--- src/rtl/bounded_step_counter_pkg.sv ---
// rtl/bounded_step_counter_pkg.sv - shared types, mode constants and parameter check
package bounded_step_counter_pkg;

  localparam logic CNT_MODE_SAT  = 1'b0;
  localparam logic CNT_MODE_WRAP = 1'b1;

  typedef enum logic [1:0] {
    CMD_HOLD = 2'd0,
    CMD_SET  = 2'd1,
    CMD_UP   = 2'd2,
    CMD_DOWN = 2'd3
  } cmd_e;

  // True when the bounds and reset value describe a usable counter.
  function automatic bit params_legal(input int width, input int min_v,
                                      input int max_v, input int rst_v);
    longint top_v;
    top_v = (longint'(1) << width) - 1;
    return (min_v >= 0) && (min_v < max_v) && (longint'(max_v) <= top_v) &&
           (rst_v >= min_v) && (rst_v <= max_v);
  endfunction

endpackage

--- src/rtl/bounded_step_counter_if.sv ---
// rtl/bounded_step_counter_if.sv - command and status bundle for the step counter
interface bounded_step_counter_if #(
  parameter int WIDTH  = 8,
  parameter int STEP_W = 4
);
  logic              en;
  logic              up;
  logic              down;
  logic              set;
  logic              wrap;
  logic [STEP_W-1:0] step;
  logic [WIDTH-1:0]  in;
  logic [WIDTH-1:0]  out;
  logic              at_max;
  logic              at_min;
  logic              ovf;
  logic              unf;
  logic              load_err;

  modport master (
    output en, up, down, set, wrap, step, in,
    input  out, at_max, at_min, ovf, unf, load_err
  );

  modport slave (
    input  en, up, down, set, wrap, step, in,
    output out, at_max, at_min, ovf, unf, load_err
  );
endinterface

--- src/rtl/bounded_step_counter_step_wrap_calc.sv ---
// rtl/bounded_step_counter_step_wrap_calc.sv - next count for one up/down step
module step_wrap_calc
  import bounded_step_counter_pkg::*;
#(
  parameter int WIDTH = 8,
  parameter int MIN   = 0,
  parameter int MAX   = 255
) (
  input  logic [WIDTH-1:0] cur,
  input  logic [WIDTH:0]   s,
  input  logic             dir_up,
  input  logic             wrap,
  output logic [WIDTH-1:0] nxt,
  output logic             crossed
);
  // One extra bit holds MAX+R and R itself when the range spans 2**WIDTH.
  localparam logic [WIDTH:0] MIN_X = (WIDTH+1)'(MIN);
  localparam logic [WIDTH:0] MAX_X = (WIDTH+1)'(MAX);
  localparam logic [WIDTH:0] RANGE = (WIDTH+1)'(MAX - MIN + 1);

  logic [WIDTH:0] cur_x;
  logic [WIDTH:0] sum;
  logic [WIDTH:0] floor_v;

  assign cur_x   = {1'b0, cur};
  assign sum     = cur_x + s;
  // Down-step underflow tested as cur < MIN+s so nothing ever goes negative.
  assign floor_v = MIN_X + s;

  // Step in the requested direction and fold or clamp at the crossed bound.
  always_comb begin
    nxt     = cur;
    crossed = 1'b0;
    if (dir_up) begin
      if (sum > MAX_X) begin
        crossed = 1'b1;
        if (wrap == CNT_MODE_SAT) nxt = MAX_X[WIDTH-1:0];
        else                      nxt = WIDTH'(sum - RANGE);
      end else begin
        nxt = WIDTH'(sum);
      end
    end else begin
      if (cur_x >= floor_v) begin
        nxt = WIDTH'(cur_x - s);
      end else begin
        crossed = 1'b1;
        if (wrap == CNT_MODE_WRAP) nxt = WIDTH'(cur_x + RANGE - s);
        else                       nxt = MIN_X[WIDTH-1:0];
      end
    end
  end

endmodule

--- src/rtl/bounded_step_counter.sv ---
// rtl/bounded_step_counter.sv - bounded up/down/set counter with saturate or wrap
module bounded_step_counter
  import bounded_step_counter_pkg::*;
#(
  parameter int WIDTH   = 8,
  parameter int STEP_W  = 4,
  parameter int MIN     = 0,
  parameter int MAX     = 255,
  parameter int RST_VAL = 0
) (
  input logic clk,
  input logic rst,
  bounded_step_counter_if.slave bus
);
  localparam logic [WIDTH:0] MIN_X = (WIDTH+1)'(MIN);
  localparam logic [WIDTH:0] MAX_X = (WIDTH+1)'(MAX);
  localparam logic [WIDTH:0] RANGE = (WIDTH+1)'(MAX - MIN + 1);

  if (!params_legal(WIDTH, MIN, MAX, RST_VAL)) begin : g_bad_params
    $error("bounded_step_counter: illegal WIDTH/MIN/MAX/RST_VAL");
  end

  logic [WIDTH-1:0] out_q, out_d;
  logic             ovf_q, ovf_d;
  logic             unf_q, unf_d;
  logic             load_err_q, load_err_d;

  cmd_e             cmd;
  logic [WIDTH:0]   s_eff;
  logic [WIDTH:0]   in_x;
  logic [WIDTH-1:0] calc_nxt;
  logic             calc_crossed;

  // Decode the command: set wins, opposing up/down cancel out.
  always_comb begin
    cmd = CMD_HOLD;
    if (bus.set)                 cmd = CMD_SET;
    else if (bus.up && !bus.down) cmd = CMD_UP;
    else if (bus.down && !bus.up) cmd = CMD_DOWN;
  end

  // Effective step is capped at the range size so one wrap never laps twice.
  always_comb begin
    if (int'(bus.step) > int'(RANGE)) s_eff = RANGE;
    else                              s_eff = (WIDTH+1)'(bus.step);
  end

  assign in_x = {1'b0, bus.in};

  step_wrap_calc #(
    .WIDTH (WIDTH),
    .MIN   (MIN),
    .MAX   (MAX)
  ) u_calc (
    .cur     (out_q),
    .s       (s_eff),
    .dir_up  (cmd == CMD_UP),
    .wrap    (bus.wrap),
    .nxt     (calc_nxt),
    .crossed (calc_crossed)
  );

  // Next count and event pulses; pulses default low so they last one cycle.
  always_comb begin
    out_d      = out_q;
    ovf_d      = 1'b0;
    unf_d      = 1'b0;
    load_err_d = 1'b0;
    if (bus.en) begin
      case (cmd)
        CMD_SET: begin
          if (in_x < MIN_X) begin
            out_d      = MIN_X[WIDTH-1:0];
            load_err_d = 1'b1;
          end else if (in_x > MAX_X) begin
            out_d      = MAX_X[WIDTH-1:0];
            load_err_d = 1'b1;
          end else begin
            out_d = bus.in;
          end
        end
        CMD_UP: begin
          if (s_eff != '0) begin
            out_d = calc_nxt;
            ovf_d = calc_crossed;
          end
        end
        CMD_DOWN: begin
          if (s_eff != '0) begin
            out_d = calc_nxt;
            unf_d = calc_crossed;
          end
        end
        default: ;
      endcase
    end
  end

  // Count and pulse registers.
  always_ff @(posedge clk or posedge rst) begin
    if (rst) begin
      out_q      <= WIDTH'(RST_VAL);
      ovf_q      <= 1'b0;
      unf_q      <= 1'b0;
      load_err_q <= 1'b0;
    end else begin
      out_q      <= out_d;
      ovf_q      <= ovf_d;
      unf_q      <= unf_d;
      load_err_q <= load_err_d;
    end
  end

  assign bus.out      = out_q;
  assign bus.ovf      = ovf_q;
  assign bus.unf      = unf_q;
  assign bus.load_err = load_err_q;
  assign bus.at_max   = (out_q == MAX_X[WIDTH-1:0]);
  assign bus.at_min   = (out_q == MIN_X[WIDTH-1:0]);

endmodule

--- src/flat_wrapper.sv ---
// flat-port wrapper written by rule: the top's interface ports become plain ports
module bounded_step_counter_flat import bounded_step_counter_pkg::*;
#(
  parameter int WIDTH   = 8,
  parameter int STEP_W  = 4,
  parameter int MIN     = 0,
  parameter int MAX     = 255,
  parameter int RST_VAL = 0
)
  (clk, rst, bus_en, bus_up, bus_down, bus_set, bus_wrap, bus_step, bus_in, bus_out, bus_at_max, bus_at_min, bus_ovf, bus_unf, bus_load_err);
  bounded_step_counter_if #(.WIDTH(WIDTH), .STEP_W(STEP_W)) bus_i ();
  input logic clk;
  input logic rst;
  input wire logic [$bits(bus_i.en)-1:0] bus_en;
  input wire logic [$bits(bus_i.up)-1:0] bus_up;
  input wire logic [$bits(bus_i.down)-1:0] bus_down;
  input wire logic [$bits(bus_i.set)-1:0] bus_set;
  input wire logic [$bits(bus_i.wrap)-1:0] bus_wrap;
  input wire logic [$bits(bus_i.step)-1:0] bus_step;
  input wire logic [$bits(bus_i.in)-1:0] bus_in;
  output wire logic [$bits(bus_i.out)-1:0] bus_out;
  output wire logic [$bits(bus_i.at_max)-1:0] bus_at_max;
  output wire logic [$bits(bus_i.at_min)-1:0] bus_at_min;
  output wire logic [$bits(bus_i.ovf)-1:0] bus_ovf;
  output wire logic [$bits(bus_i.unf)-1:0] bus_unf;
  output wire logic [$bits(bus_i.load_err)-1:0] bus_load_err;
  assign bus_i.en = bus_en;
  assign bus_i.up = bus_up;
  assign bus_i.down = bus_down;
  assign bus_i.set = bus_set;
  assign bus_i.wrap = bus_wrap;
  assign bus_i.step = bus_step;
  assign bus_i.in = bus_in;
  assign bus_out = bus_i.out;
  assign bus_at_max = bus_i.at_max;
  assign bus_at_min = bus_i.at_min;
  assign bus_ovf = bus_i.ovf;
  assign bus_unf = bus_i.unf;
  assign bus_load_err = bus_i.load_err;
  bounded_step_counter #(.WIDTH(WIDTH), .STEP_W(STEP_W), .MIN(MIN), .MAX(MAX), .RST_VAL(RST_VAL)) u_core (.clk(clk), .rst(rst), .bus(bus_i));
endmodule
--- config.mk ---
export PLATFORM = asap7
export DESIGN_NAME = bounded_step_counter_flat
export DESIGN_NICKNAME = d
export VERILOG_FILES = /design/src/rtl/bounded_step_counter_pkg.sv /design/src/rtl/bounded_step_counter_if.sv /design/src/rtl/bounded_step_counter_step_wrap_calc.sv /design/src/rtl/bounded_step_counter.sv /design/src/flat_wrapper.sv
export SDC_FILE = /design/constraint.sdc
export NUM_CORES = 1
export LEC_CHECK = 0
export BUFFER_PORTS_ARGS = -buffer_cell BUFx2_ASAP7_75t_R
export CORE_ASPECT_RATIO = 0.8
export CORE_MARGIN = 1
export CORE_UTILIZATION = 29
export CORNER = TC
export DETAILED_ROUTE_END_ITERATION = 16
export GPL_TIMING_DRIVEN = 0
export RECOVER_POWER = 25
export SLEW_MARGIN = 0
export SYNTH_ARGS = -nofsm -noshare
export SYNTH_HDL_FRONTEND = slang
export SYNTH_HIERARCHICAL = 1
export SYNTH_MINIMUM_KEEP_SIZE = 0
export SYNTH_SLANG_ARGS = --single-unit
--- constraint.sdc ---
# times in ps, capacitances in fF
create_clock -name clk -period 1156 [get_ports clk]
set_input_delay 231.2 -clock clk [delete_from_list [all_inputs] [get_ports clk]]
set_output_delay 231.2 -clock clk [all_outputs]
set_load 5 [all_outputs]
==> results of run 1 <==
==> layout by cell type (no fill, tap or decap), drive strengths merged, types with 8 or more instances in the layout <==
master	netlist	final
XOR2	8	8
DFFASRHQN	10	10
AND2	17	17
INV	31	31
BUF	8	40
XNOR2	18	18
TIEHI	1	10
AO21	18	18
MAJ	11	11
TIELO	1	15
NOR2	14	14
==> area by class of cell <==
| class | instances | area, um2 |
|---|---|---|
| clock buffer | 3 | 0.219 |
| buffer | 8 | 0.831 |
| tap | 56 | 1.63 |
| tie | 25 | 1.09 |
| multi-input combinational | 136 | 16.6 |
| timing repair buffer | 29 | 2.11 |
| fill | 384 | 46.7 |
| inverter | 31 | 1.36 |
| sequential | 10 | 3.79 |
==> worst min-delay path: stages, from the launching register on <==
cell	delay, ps
DFFASRHQNx1_ASAP7_75t_R	64
NOR2x1_ASAP7_75t_R	16
AO21x1_ASAP7_75t_R	19
==> flip-flops by register name, indices dropped and copies added (netlist names) <==
| register | count |
|---|---|
| u_core/bus.ovf | 1 |
| u_core/bus.out | 8 |
| u_core/bus.unf | 1 |
==> per-layer routing <==
| metal | vias to the layer above | wire (um) | GRT usage [%] |
|---|---|---|---|
| M7 | - | 0 | 0 |
| M6 | 0 | 0 | 0 |
| M5 | 0 | 12 | 1.49 |
| M4 | 22 | 30 | 1.18 |
| M3 | 78 | 198 | 8.38 |
| M2 | 892 | 207 | 12.3 |
| M1 | 711 | - | - |
==> Yosys cell counts, types with 4 or more instances <==
| cell | number |
|---|---|
| AO221x2_ASAP7_75t_R | 4 |
| OA21x2_ASAP7_75t_R | 6 |
| INVx1_ASAP7_75t_R | 31 |
| DFFASRHQNx1_ASAP7_75t_R | 10 |
| XNOR2x2_ASAP7_75t_R | 17 |
| XOR2x2_ASAP7_75t_R | 6 |
| AO21x1_ASAP7_75t_R | 16 |
| MAJx2_ASAP7_75t_R | 8 |
| NOR2x1_ASAP7_75t_R | 13 |
| AND2x2_ASAP7_75t_R | 15 |
| OA211x2_ASAP7_75t_R | 5 |
==> report_power, final <==
| part | switching, W | internal [W] |
|---|---|---|
| Sequential | 0.00000273 | 0.0000108 |
| Clock | 0.00000285 | 0.00000266 |
| Combinational | 0.0000288 | 0.0000335 |
==> per-stage QoR <==
stage / util [%] / std cells / worst slack [ps]
after floorplan: - / 210 / 633
after global placement: 36.9 / 295 / 588
after detailed placement: 36.9 / 295 / 587
after CTS: 37.2 / 298 / 627
after global routing: 37.2 / 298 / 620
final: 37.2 / 298 / 627
==> path summary, 6_finish.rpt <==
kind / from / end
max: bus_step[0] / u_core/bus.out[2]$_DFFE_PP0P_
min: u_core/bus.out[7]$_DFFE_PP0P_ / u_core/bus.out[7]$_DFFE_PP0P_
max reg2reg: u_core/bus.out[0]$_DFFE_PP0P_ / u_core/bus.out[2]$_DFFE_PP0P_
min reg2reg: u_core/bus.out[7]$_DFFE_PP0P_ / u_core/bus.out[7]$_DFFE_PP0P_
max in group asynchronous: rst / u_core/bus.out[6]$_DFFE_PP0P_
min in group asynchronous: rst / u_core/bus.unf$_DFF_PP0_
==> cells by family after synthesis <==
group                      synth area share [%]
buffers and inverters                      9.65
AOI/OAI and AO/OA                          25.4
other                                     0.386
adders and majority gates                  8.37
and+or+nand+nor                            20.8
xor gates and xnor gates                   18.6
DFF                                        16.7
==> results.md, run 1 <==
- The flow ran to the end, and the final reports show no timing, DRC or antenna violations.
- The fraction of the yosys area taken by sequential cells is 16.7%.
- Of the cells placed in the final design, the portion with a size suffix greater than 1 is 47.9%.
- Ranked by total cell area, the synthesized netlist is headed by DFFASRHQNx1_ASAP7_75t_R, XNOR2x2_ASAP7_75t_R, AO21x1_ASAP7_75t_R, INVx1_ASAP7_75t_R, AND2x2_ASAP7_75t_R.
- For this block, the initial DRC count from the detailed router was 46.
- The first-pass detailed-route iteration total is 4.
- Of all flip-flops after synthesis, the portion carrying an async set or reset was 100%.
- Counting buffers and inverters, the worst setup path is 12 cells deep.
- The number of pins with negative max-slew slack in the final report was 0.
- Dividing the final minimum period by the clock period gives 45.8%.
- The critical path endpoint category is a flop.
- The top cell type's share of synthesized area is 16.7%.
- Counting every instance in the synthesized netlist gives 187.
- The via density per instance is 5.71.
- The via count of the first global-routing pass is 1,559.
- The critical path class is in -> reg.
- The total congestion overflow after global routing is 0.
- The data arrival time of the critical path is 560 ps.
- The clock sink count is 10.
- The final route contains 1,703 vias.
- The startpoint class of the critical path is an input pin.
- The total power per unit cell area is 2940 nW/um2.
- The number of nets at the end of the flow is 265.
- The number of antenna diodes in the final layout is 0.
- The effective utilization at floorplan is 30.5%.
- The headroom to the max-slew limit is 76.1%.
- The internal reg-to-reg setup slack is 720 ps.
- The actual transition at the worst max-transition pin is 76.6 ps.
- Entering global routing, the biggest net connects 11 pins.
- The maximum operating frequency is 1890 MHz.
- The number of violations of the max-capacitance limit is 0.
- During I/O placement, the number of pins put on the boundary was 32.
- After clock tree synthesis, the clock-pin slew on the worst setup and hold paths is 16 ps.
- Setup violations remaining at the end of the flow were counted as 0.
- After detailed placement, the total cell area comes to 27.4 um2.
- The critical path goes through BUFx2 -> AND2x2 -> FAx1 -> INVx1 -> AO221x1 -> AO221x1 -> XNOR2x2 -> NOR2x2 -> OR3x1 -> OA211x2 -> AO21x1 -> AO21x2.
- The number of instances on the worst hold path is 2.
- The clock passes through at most 2 buffers.
- In this design, the stage delay of the slowest critical-path cell is 42 ps.
- The worst-case IR drop observed on VDD is 0.000708 V.
- The total power draw is 0.0000814 W.
- The sum of buffers and inverters on the critical path is 2.
- The tree is rooted in a BUFx2_ASAP7_75t_R.
- The family with the most delay on the worst path is compound AO/OA/AOI/OAI gates.
- The wire length per cell after detailed routing is 1.51 um.
- The floorplan step set the die height to 9.91 um.
- The cell area after synthesis is 22.7 um2.
- Summed over all nets, the half-perimeter wirelength after detailed placement is 389 um.
- The source-to-sink clock delay at the later pin of the worst-skew pair is 37 ps.
- In this run the static leakage power is 19.5 nW.
- The clock tree from TritonCTS is built.
- The commonest register cell after synthesis is DFFASRHQNx1_ASAP7_75t_R.
- The cell with the largest stage delay on the worst path is AO221x1_ASAP7_75t_R.
- The number of warnings issued by yosys is 34.
- The largest total area in the synthesized netlist belongs to DFFASRHQNx1_ASAP7_75t_R.
- After floorplanning, the core was sized to cover 74.3 um2.
- The clock buffer count from CTS is 3.
- Setup repair after global routing left no endpoint under its margin.
- After routing the design area is 27.6 um2.
- The congestion estimate from routability-driven global placement came to 0.505.
- At the worst endpoint, the required time is 1187 ps.
- Summed over all failing endpoints, the final setup total negative slack is 0 ps.
- The detailed-route wire length is 449 um.
- In this run the mean area of a mapped cell was 0.121 um2.
- The largest clock skew in the final design is 2.22 ps.
- The maximum net fanout on the critical path is 5.
- For this run, the total global-route usage over all layers was measured as 4.76%.
- The path type of the worst min-delay path is reg -> reg.
- In this run, post-CTS hold repair placed 0 buffers.
- The first-pass GRT wire length is 718 um.
- The number of distinct library cells after synthesis is 41.
- For this run, design rule violations remaining after detail routing come to 0.
- The count of buffers added by post-CTS timing repair for setup is 0.
- The most common cell type on the critical path is AO221x1_ASAP7_75t_R.
- Gates resized during post-CTS repair numbered 0.
- The worst hold slack is 84.9 ps.
- The post-route antenna net violation count is 0.
- The number of cell rows is 28.
- In this run the number of H-tree levels came out at 1.
- Compared with the post-synthesis result, the final layout area differs by 21.9%.
- The number of flip-flops and latches in the synthesized netlist is 10.
- The number of cells on the worst reg-to-reg path is 13.
- The die covers 118 um2.
- The time the worst path needs with I/O delays and setup is 529 ps.
- The number of hold violations in the final report is 0.
- In this run the horizontal extent of the chip is 11.9 um.
- Buffers placed on the I/O ports in this run total 29.
(Power assumes the default switching activity.)
==> inputs of run 2 (changes only) <==
--- a/config.mk
+++ b/config.mk
@@ -5,6 +5,7 @@
 export SDC_FILE = /design/constraint.sdc
 export NUM_CORES = 1
 export LEC_CHECK = 0
+export ABC_AREA = 1
 export BUFFER_PORTS_ARGS = -buffer_cell BUFx2_ASAP7_75t_R
 export CORE_ASPECT_RATIO = 0.8
 export CORE_MARGIN = 1
==> constraint.sdc (replaced) <==
# times in ps, capacitances in fF
create_clock -name clk -period 525 [get_ports clk]
set_input_delay 105 -clock clk [delete_from_list [all_inputs] [get_ports clk]]
set_output_delay 105 -clock clk [all_outputs]
set_load 5 [all_outputs]
==> results.md, run 2 <==
- The worst setup slack after placement is 105 ps (-483 ps).
- The largest individual stage delay along the critical path comes from the cell DFFASRHQNx1_ASAP7_75t_R.
- The post-synthesis adder-cell area fraction is 1.47% (-6.9 points).
- The total M4 wirelength after detailed routing was 35 um (+17%).
- The sum of buffers and inverters on the critical path came to 1 (-1).
- The clock slew seen by the registers of the worst setup and hold paths is 15 ps (about the same).
- Tracing the worst setup path back leads to its startpoint at u_core/bus.out[1]$_DFFE_PP0P_.
- The wire length on M2 is 269 um (+30%).
- The data arrival time of the critical path came to 435 ps (-125 ps).
- Ranked by total cell area, the synthesized netlist is headed by DFFASRHQNx1_ASAP7_75t_R, NAND2x1_ASAP7_75t_R, XOR2x2_ASAP7_75t_R, AOI21x1_ASAP7_75t_R, OAI21x1_ASAP7_75t_R.
- The clock buffer count from CTS was 3 (unchanged).
- The total global-route track usage came to 5.12% (+0.36 points).
- The flow ran to the end, and the final reports show no timing, DRC or antenna violations.
- The overall die area is 139 um2 (+18%).
- The top cell type's share of synthesized area is 13.6% (-3.1 points).
- The critical path class is reg -> reg.
- The fraction of registers with async set or reset after synthesis is 100% (unchanged).
- The H-tree depth came to 1 (unchanged).
- The number of violations of the max-capacitance limit is 0 (unchanged).
- The half-perimeter wire length after detailed placement is 497 um (+28%).
- The fraction of M3 tracks used by global routing is 9.49% (+1.1 points).
- The vertical die dimension is 10.8 um (+8.6%).
- The number of distinct library cells after synthesis came to 29 (-29%).
- The number of pins with negative max-slew slack in the final report is 0 (unchanged).
- The number of I/O pins came to 32 (unchanged).
- The number of nets at the end of the flow was 333 (+26%).
- STA classifies the critical path endpoint as a flop.
- The library cell used most frequently in the layout, excluding fill and tap cells, is INVx1_ASAP7_75t_R.
- The via count of the first global-routing pass was 1,981 (+27%).
- The largest clock skew in the final design is 1.56 ps (-0.658 ps).
- The total power draw was 0.000235 W (+190%).
- The count of buffers added by post-CTS timing repair for setup is 0 (unchanged).
- The post-placement cell area was 33.0 um2 (+21%).
- The pin count of the biggest net entering global routing is 11 (unchanged).
- The number of hold violations in the final report is 0 (unchanged).
- The final instance area is 33.5 um2 (+21%).
- The fraction of synthesized cell area in xor and xnor cells is 14.1% (-4.5 points).
- The most numerous cell in the Yosys netlist is INVx1_ASAP7_75t_R.
- The initial DRC count is 9 (-80%).
- The reported leakage power came to 21.4 nW (+9.7%).
- The clock tree from TritonCTS is built.
- The number of cell rows came to 32 (+14%).
- The standard cell core area was 94.2 um2 (+27%).
- The worst setup path is launched from a flop.
- The clock sink count is 10 (unchanged).
- The first-pass detailed-route iteration total was 2 (-2).
- The first-pass GRT wire length is 916 um (+28%).
- The hold-fix buffer count after cts is 0 (unchanged).
- The detailed-route wire length is 557 um (+24%).
- The tree is rooted in a BUFx4_ASAP7_75t_R.
- The total congestion overflow after global routing is 0 (unchanged).
- The most used routing layer is M2.
- The source-to-sink clock delay at the later pin of the worst-skew pair is 47 ps (+10 ps).
- The top cell type by total area after synthesis is DFFASRHQNx1_ASAP7_75t_R.
- The time the worst path needs with I/O delays and setup is 393 ps.
- The maximum cell stage delay along the critical path is 66 ps (+24 ps).
- The actual transition at the worst max-transition pin came to 87.1 ps (+10.5 ps).
- The post-synthesis average cell area is 0.112 um2 (-7.9%).
- The number of warnings issued by yosys is 34 (unchanged).
- The remaining routing DRC violations is 0 (unchanged).
- The cell area after synthesis was 27.8 um2 (+23%).
- The number of failing setup endpoints in the final timing report is 0 (unchanged).
- The fraction of final layout cells sized beyond drive strength 1 was 28.6% (-19 points).
- Setup repair after global routing left no endpoint under its margin.
- The cell count after synthesis is 249 (+33%).
- The post-route antenna net violation count was 0 (unchanged).
- The total M3 wirelength after detailed routing was 244 um (+23%).
- The final weighted congestion in routability-driven placement is 0.561 (+11%).
- The cell family contributing the most delay on the critical path is compound AO/OA/AOI/OAI gates.
- The M4 layer usage reported by global route is 1.33% (+0.15 points).
- The critical register-to-register path startpoint is u_core/bus.out[1]$_DFFE_PP0P_.
- The maximum net fanout on the critical path is 8 (+3).
- The quantity of I/O buffers inserted on ports is 29 (unchanged).
- The share of the synthesized area in compound gates (AO/OA/AOI/OAI) is 29.5% (+4.1 points).
- The wire length per cell after detailed routing is 1.49 um (-1.4%).
- The critical path goes through INVx1 -> NOR2x1 -> OAI21x1 -> AOI21x1 -> NAND2x1 -> NAND2x1 -> OAI21x1 -> AOI21x1 -> NAND2x1 -> NAND2x1 -> AO21x1 -> AOI21x1 -> NOR2x2.
- The total via count in the routed design was 2,044 (+20%).
- By instance count, the cell type seen most on the critical path is NAND2x1_ASAP7_75t_R.
- The number of fillers in the final layout came to 495 (+29%).
- The die width is 12.9 um (+8.9%).
- The maximum clock insertion buffer count is 2 (unchanged).
- The setup TNS after final layout is 0 ps (unchanged).
- The number of flip-flops and latches in the synthesized netlist is 10 (unchanged).
- The total power per unit cell area came to 7000 nW/um2 (+140%).
- The post-cts repair resize count is 0 (unchanged).
- The maximum operating frequency is 2550 MHz.
- The simple-gate area share of the yosys netlist is 31.7% (+11 points).
- The required time of the critical path came to 567 ps (-620 ps).
- The combinational family with the most area after synthesis is simple AND/OR/NAND/NOR gates.
- The commonest register cell after synthesis is DFFASRHQNx1_ASAP7_75t_R.
- The top cell types in the final layout, fill and taps aside, are INVx1_ASAP7_75t_R, NAND2x1_ASAP7_75t_R, BUFx2_ASAP7_75t_R.
- The M2 track demand over resource is 13.5% (+1.2 points).
- The fraction of the yosys area taken by sequential cells is 13.6% (-3.1 points).
- The peak supply drop is 0.00210 V (+200%).
- The path type of the worst min-delay path is in -> async.
- The via density per instance came to 5.45 (-4.6%).
- By count the netlist is led by INVx1_ASAP7_75t_R, NAND2x1_ASAP7_75t_R, AOI21x1_ASAP7_75t_R, OAI21x1_ASAP7_75t_R.
- The share of the clock period used by the worst path after layout is 74.8%.
- The number of flip-flops under the largest register name is 8 (unchanged).
- The post-synthesis to final-layout area growth is 20.6%.
- The slack of the critical path is 132 ps (-495 ps).
- The effective utilization at floorplan is 29.5% (-1.0 points).
- The headroom to the max-slew limit is 72.8% (-3.3 points).
- The final antenna diode count is 0 (unchanged).
-- run 2: cell types whose count changed after synthesis, sizes merged, moves of 7 or more --
cell	before	now
AO221	7	0
AOI211	0	8
XOR2	8	18
MAJ	11	0
NOR2	14	26
INV	31	48
AOI21	2	24
OAI21	2	20
XNOR2	18	6
NAND2	2	43
-- run 2: final timing paths --
check | endpoint | depth (start not counted) | slack [ps]
worst min-delay path | u_core/bus.out[4]$_DFFE_PP0P_ | 2 | 75
worst max register to register | u_core/bus.out[5]$_DFFE_PP0P_ | 13 | 132
max in group asynchronous | u_core/bus.out[0]$_DFFE_PP0P_ | 2 | 431
worst max-delay path | u_core/bus.out[5]$_DFFE_PP0P_ | 13 | 132
min in group clk | u_core/bus.unf$_DFF_PP0_ | 3 | 89
worst min register to register | u_core/bus.out[0]$_DFFE_PP0P_ | 3 | 99
-- run 2: worst reg2reg max path, stage by stage (launching register included) --
cell and delay, ps:
DFFASRHQNx1_ASAP7_75t_R 66, INVx1_ASAP7_75t_R 48, NOR2x1_ASAP7_75t_R 40, OAI21x1_ASAP7_75t_R 23, AOI21x1_ASAP7_75t_R 20, NAND2x1_ASAP7_75t_R 19
NAND2x1_ASAP7_75t_R 16, OAI21x1_ASAP7_75t_R 35, AOI21x1_ASAP7_75t_R 33, NAND2x1_ASAP7_75t_R 22, NAND2x1_ASAP7_75t_R 10, AO21x1_ASAP7_75t_R 24
AOI21x1_ASAP7_75t_R 18, NOR2x2_ASAP7_75t_R 14
-- run 2: where the power goes --
group	switching [W]	internal, W
Sequential	0.00000414	0.0000253
Combinational	0.000108	0.0000730
Clock	0.00000790	0.0000166
Total	0.000120	0.000115
-- run 2: cells by family after synthesis --
group	Yosys count
compound gates	70
simple gates	89
fa+ha+maj	2
xor+xnor	24
buf+inv	52
other cells	2
flops	10
-- run 2: final cells by class --
type / instances / area, um2 / area share, %
buffer: 4 / 0.379 / 1.13
clock buffer: 4 / 0.481 / 1.44
sequential: 10 / 3.79 / 11.3
timing repair buffer: 29 / 2.11 / 6.31
tie: 31 / 1.36 / 4.05
inverter: 48 / 2.19 / 6.52
multi-input combinational: 185 / 21.3 / 63.7
tap: 64 / 1.87 / 5.57
-- run 2: metrics by stage --
step	std cells	hold WS, ps	util (%)
6_report	375	74.9	35.6
5_1_grt	375	76.3	35.6
2_1_floorplan	278	105	-
3_3_place_gp	371	99.6	35.1
4_1_cts	375	74.1	35.6
3_5_place_dp	371	101	35.1
-- run 2: metal layers --
| layer | vias to the layer above | part of all wire, % |
|---|---|---|
| M1 | 867 | - |
| M7 | - | 0 |
| M4 | 14 | 6.3 |
| M6 | 0 | 0 |
| M5 | 0 | 1.4 |
| M2 | 1099 | 48 |
| M3 | 64 | 44 |
==> inputs of run 3 (changes only) <==
==> constraint.sdc (replaced) <==
# times in ps, capacitances in fF
create_clock -name clk -period 340 [get_ports clk]
set_input_delay 68 -clock clk [delete_from_list [all_inputs] [get_ports clk]]
set_output_delay 68 -clock clk [all_outputs]
set_load 5 [all_outputs]
==> results.md, run 3 (synthesis results as in run 2) <==
- The reported leakage power is 25.5 nW (+19%).
- The standard cell core area is 94.2 um2 (unchanged).
- The post-route antenna net violation count is 0 (unchanged).
- The number of I/O pins is 32 (unchanged).
- The overall die area was 139 um2 (unchanged).
- The vertical die dimension came to 10.8 um (unchanged).
- From synthesis to final layout, the design area changed by 31.8%.
- The path type of the worst min-delay path is in -> async.
- The maximum net fanout on the critical path is 5 (-3).
- The clock sink count is 10 (unchanged).
- The cell count after placement came to 371 (unchanged).
- The power share of the clock group is 9.4% (-1.0 points).
- The final antenna diode count was 0 (unchanged).
- The peak supply drop is 0.00344 V (+64%).
- The number of hold violations in the final report is 0 (unchanged).
- The total power draw was 0.000411 W (+75%).
- The detailed-route wire length is 604 um (+8.4%).
- The number of cell rows was 32 (unchanged).
- The total via count in the routed design came to 2,248 (+10%).
- The switching part of the total is 48.4% (-2.7 points).
- Setup repair after global routing could not meet its margin everywhere.
- The most common library cell in the layout ignoring fill and taps is NAND2x1_ASAP7_75t_R.
- The final weighted congestion in routability-driven placement is 0.544 (-3.1%).
- The total congestion overflow after global routing is 0 (unchanged).
- The root buffer cell is BUFx4_ASAP7_75t_R.
- The via density per instance came to 5.54 (+1.6%).
- The headroom to the max-slew limit is 72.8% (about the same).
- The clock tree from TritonCTS is built.
- The number of failing setup endpoints in the final timing report is 6 (+6).
- The number of nets at the end of the flow is 364 (+9.3%).
- The checks that failed: negative setup slack.
- The first-pass GRT wire length came to 987 um (+7.8%).
- STA classifies the critical path startpoint as a flop.
- The setup TNS after final layout is -25.3 ps (-25.3 ps).
- The source-to-sink clock delay at the later pin of the worst-skew pair came to 48 ps (about the same).
- The total global-route track usage is 5.54% (+0.42 points).
- The effective utilization at floorplan is 29.5% (unchanged).
- The post-placement cell area is 33.3 um2 (+0.75%).
- The remaining routing DRC violations is 0 (unchanged).
- The maximum operating frequency was 2890 MHz (+14%).
- The net switching power figure came to 0.000199 W (+66%).
- The maximum clock insertion buffer count is 2 (unchanged).
- The time the worst path needs with I/O delays and setup is 346 ps (-46.7 ps).
- The critical path class is reg -> reg.
- The number of pins with negative max-slew slack in the final report was 0 (unchanged).
- The register share of total power was 11.2% (-1.4 points).
- The largest clock skew in the final design came to 1.74 ps (+0.183 ps).
- The required time of the critical path was 370 ps (-197 ps).
- The total power per unit cell area is 11,200 nW/um2 (+60%).
- The worst setup slack after placement is -33.9 ps (-139 ps).
- The first-pass detailed-route iteration total is 2 (unchanged).
- The cell-internal power was 0.000212 W (+85%).
- The clock slew seen by the registers of the worst setup and hold paths came to 15 ps (about the same).
- The slack of the critical path was -5.85 ps (-138 ps).
- The fraction of final layout cells sized beyond drive strength 1 is 38.6% (+10 points).
- The wire length per cell after detailed routing is 1.49 um (+0.16%).
- The count of non-filler cells in the finished layout is 406 (+8.3%).
- The half-perimeter wire length after detailed placement is 509 um (+2.3%).
- The worst setup path is captured at a flop.
- The quantity of I/O buffers inserted on ports is 29 (unchanged).
- The pin count of the biggest net entering global routing is 11 (unchanged).
- The number of violations of the max-capacitance limit is 0 (unchanged).
- The fraction of power consumed by combinational cells was 79.4% (+2.4 points).
- The initial DRC count is 29 (+20).
- The clock buffer count from CTS is 3 (unchanged).
- The hold-fix buffer count after cts is 0 (unchanged).
- The flow ran to the end, but the final reports show violations.
- The share of the clock period used by the worst path after layout was 102% (+27 points).
- The die width is 12.9 um (unchanged).
- Leaving out fill and tap cells, the most frequent cells in the layout are NAND2x1_ASAP7_75t_R, INVx1_ASAP7_75t_R, BUFx2_ASAP7_75t_R, BUFx3_ASAP7_75t_R, AOI21x1_ASAP7_75t_R.
- The final instance area was 36.6 um2 (+9.3%).
- The number of flip-flops under the largest register name is 8 (unchanged).
- The H-tree depth is 1 (unchanged).
- The actual transition at the worst max-transition pin is 87.0 ps (-0.0458 ps).
- The via count of the first global-routing pass is 2,097 (+5.9%).
- The data arrival time of the critical path came to 376 ps (-59 ps).
run 3: changes by cell type in the layout (fill, tap and decap cells not counted), moves of 2 or more:
cell,delta
NAND2x2_ASAP7_75t_R,+2
INVx2_ASAP7_75t_R,+5
INVx3_ASAP7_75t_R,+5
NAND2x1_ASAP7_75t_R,-2
INVx1_ASAP7_75t_R,-10
BUFx3_ASAP7_75t_R,+30
run 3: final timing paths:
kind                                                     from                            end  slack [ps]  cells after the start
max in group asynchronous                                 rst  u_core/bus.out[4]$_DFFE_PP0P_         284                      2
worst max register to register  u_core/bus.out[6]$_DFFE_PP0P_  u_core/bus.out[3]$_DFFE_PP0P_          -6                     14
worst max-delay path            u_core/bus.out[6]$_DFFE_PP0P_  u_core/bus.out[3]$_DFFE_PP0P_          -6                     14
worst min register to register  u_core/bus.out[3]$_DFFE_PP0P_  u_core/bus.out[3]$_DFFE_PP0P_          93                      3
min in group clk                                       bus_up       u_core/bus.unf$_DFF_PP0_          52                      3
worst min-delay path                                      rst       u_core/bus.unf$_DFF_PP0_          37                      2
run 3: power by group through the flow:
stage | combinational, W | sequential, W | clock, W
final | 0.000326 | 0.0000462 | 0.0000386
after global routing | 0.000341 | 0.0000466 | 0.0000407
after CTS | 0.000310 | 0.0000464 | 0.0000390
after detailed placement | 0.000284 | 0.0000483 | 0
after global placement | 0.000283 | 0.0000481 | 0
after floorplan | 0.000250 | 0.0000470 | 0
run 3: stage by stage:
stage / hold WS [ps] / util, %
after floorplan: 67.6 / -
after global placement: 89.2 / 35.3
after detailed placement: 90.9 / 35.3
after CTS: 37.6 / 37.7
after global routing: 39.1 / 38.9
final: 36.9 / 38.9
run 3: critical path, stage by stage, from the launching register on:
cell and delay (ps):
DFFASRHQNx1_ASAP7_75t_R 69, INVx2_ASAP7_75t_R 22, XNOR2x1_ASAP7_75t_R 31, NAND2x1_ASAP7_75t_R 19, NOR2x1_ASAP7_75t_R 16, NAND2x1_ASAP7_75t_R 10
NAND2x1_ASAP7_75t_R 19, OAI21x1_ASAP7_75t_R 18, BUFx3_ASAP7_75t_R 28, AOI21x1_ASAP7_75t_R 15, NAND2x1_ASAP7_75t_R 15, NAND2x2_ASAP7_75t_R 15
AO21x1_ASAP7_75t_R 22, AOI21x1_ASAP7_75t_R 14, NOR2x2_ASAP7_75t_R 13
run 3: what timing repair did:
action	4_1_cts	5_1_grt
endpoints found under the setup margin	8	8
gates resized for setup	1	2
setup buffers	20	11
hold endpoints to repair	0	0
pin swaps	17	14
run 3: area by class of cell:
type,instances,area [um2]
multi-input cells,185,21.5
flip-flops and latches,10,3.79
well taps,64,1.87
inverters,48,2.41
tie cells,31,1.36
clock buffers,4,0.481
repair buffers,60,4.88
fillers,502,57.6
plain buffers,4,0.379
run 3: metal layers:
metal	GRT usage, %	routed length (um)
M6	0	0
M4	1.59	43
M2	14.5	287
M5	0.610	10
M7	0	0
M3	10.1	263
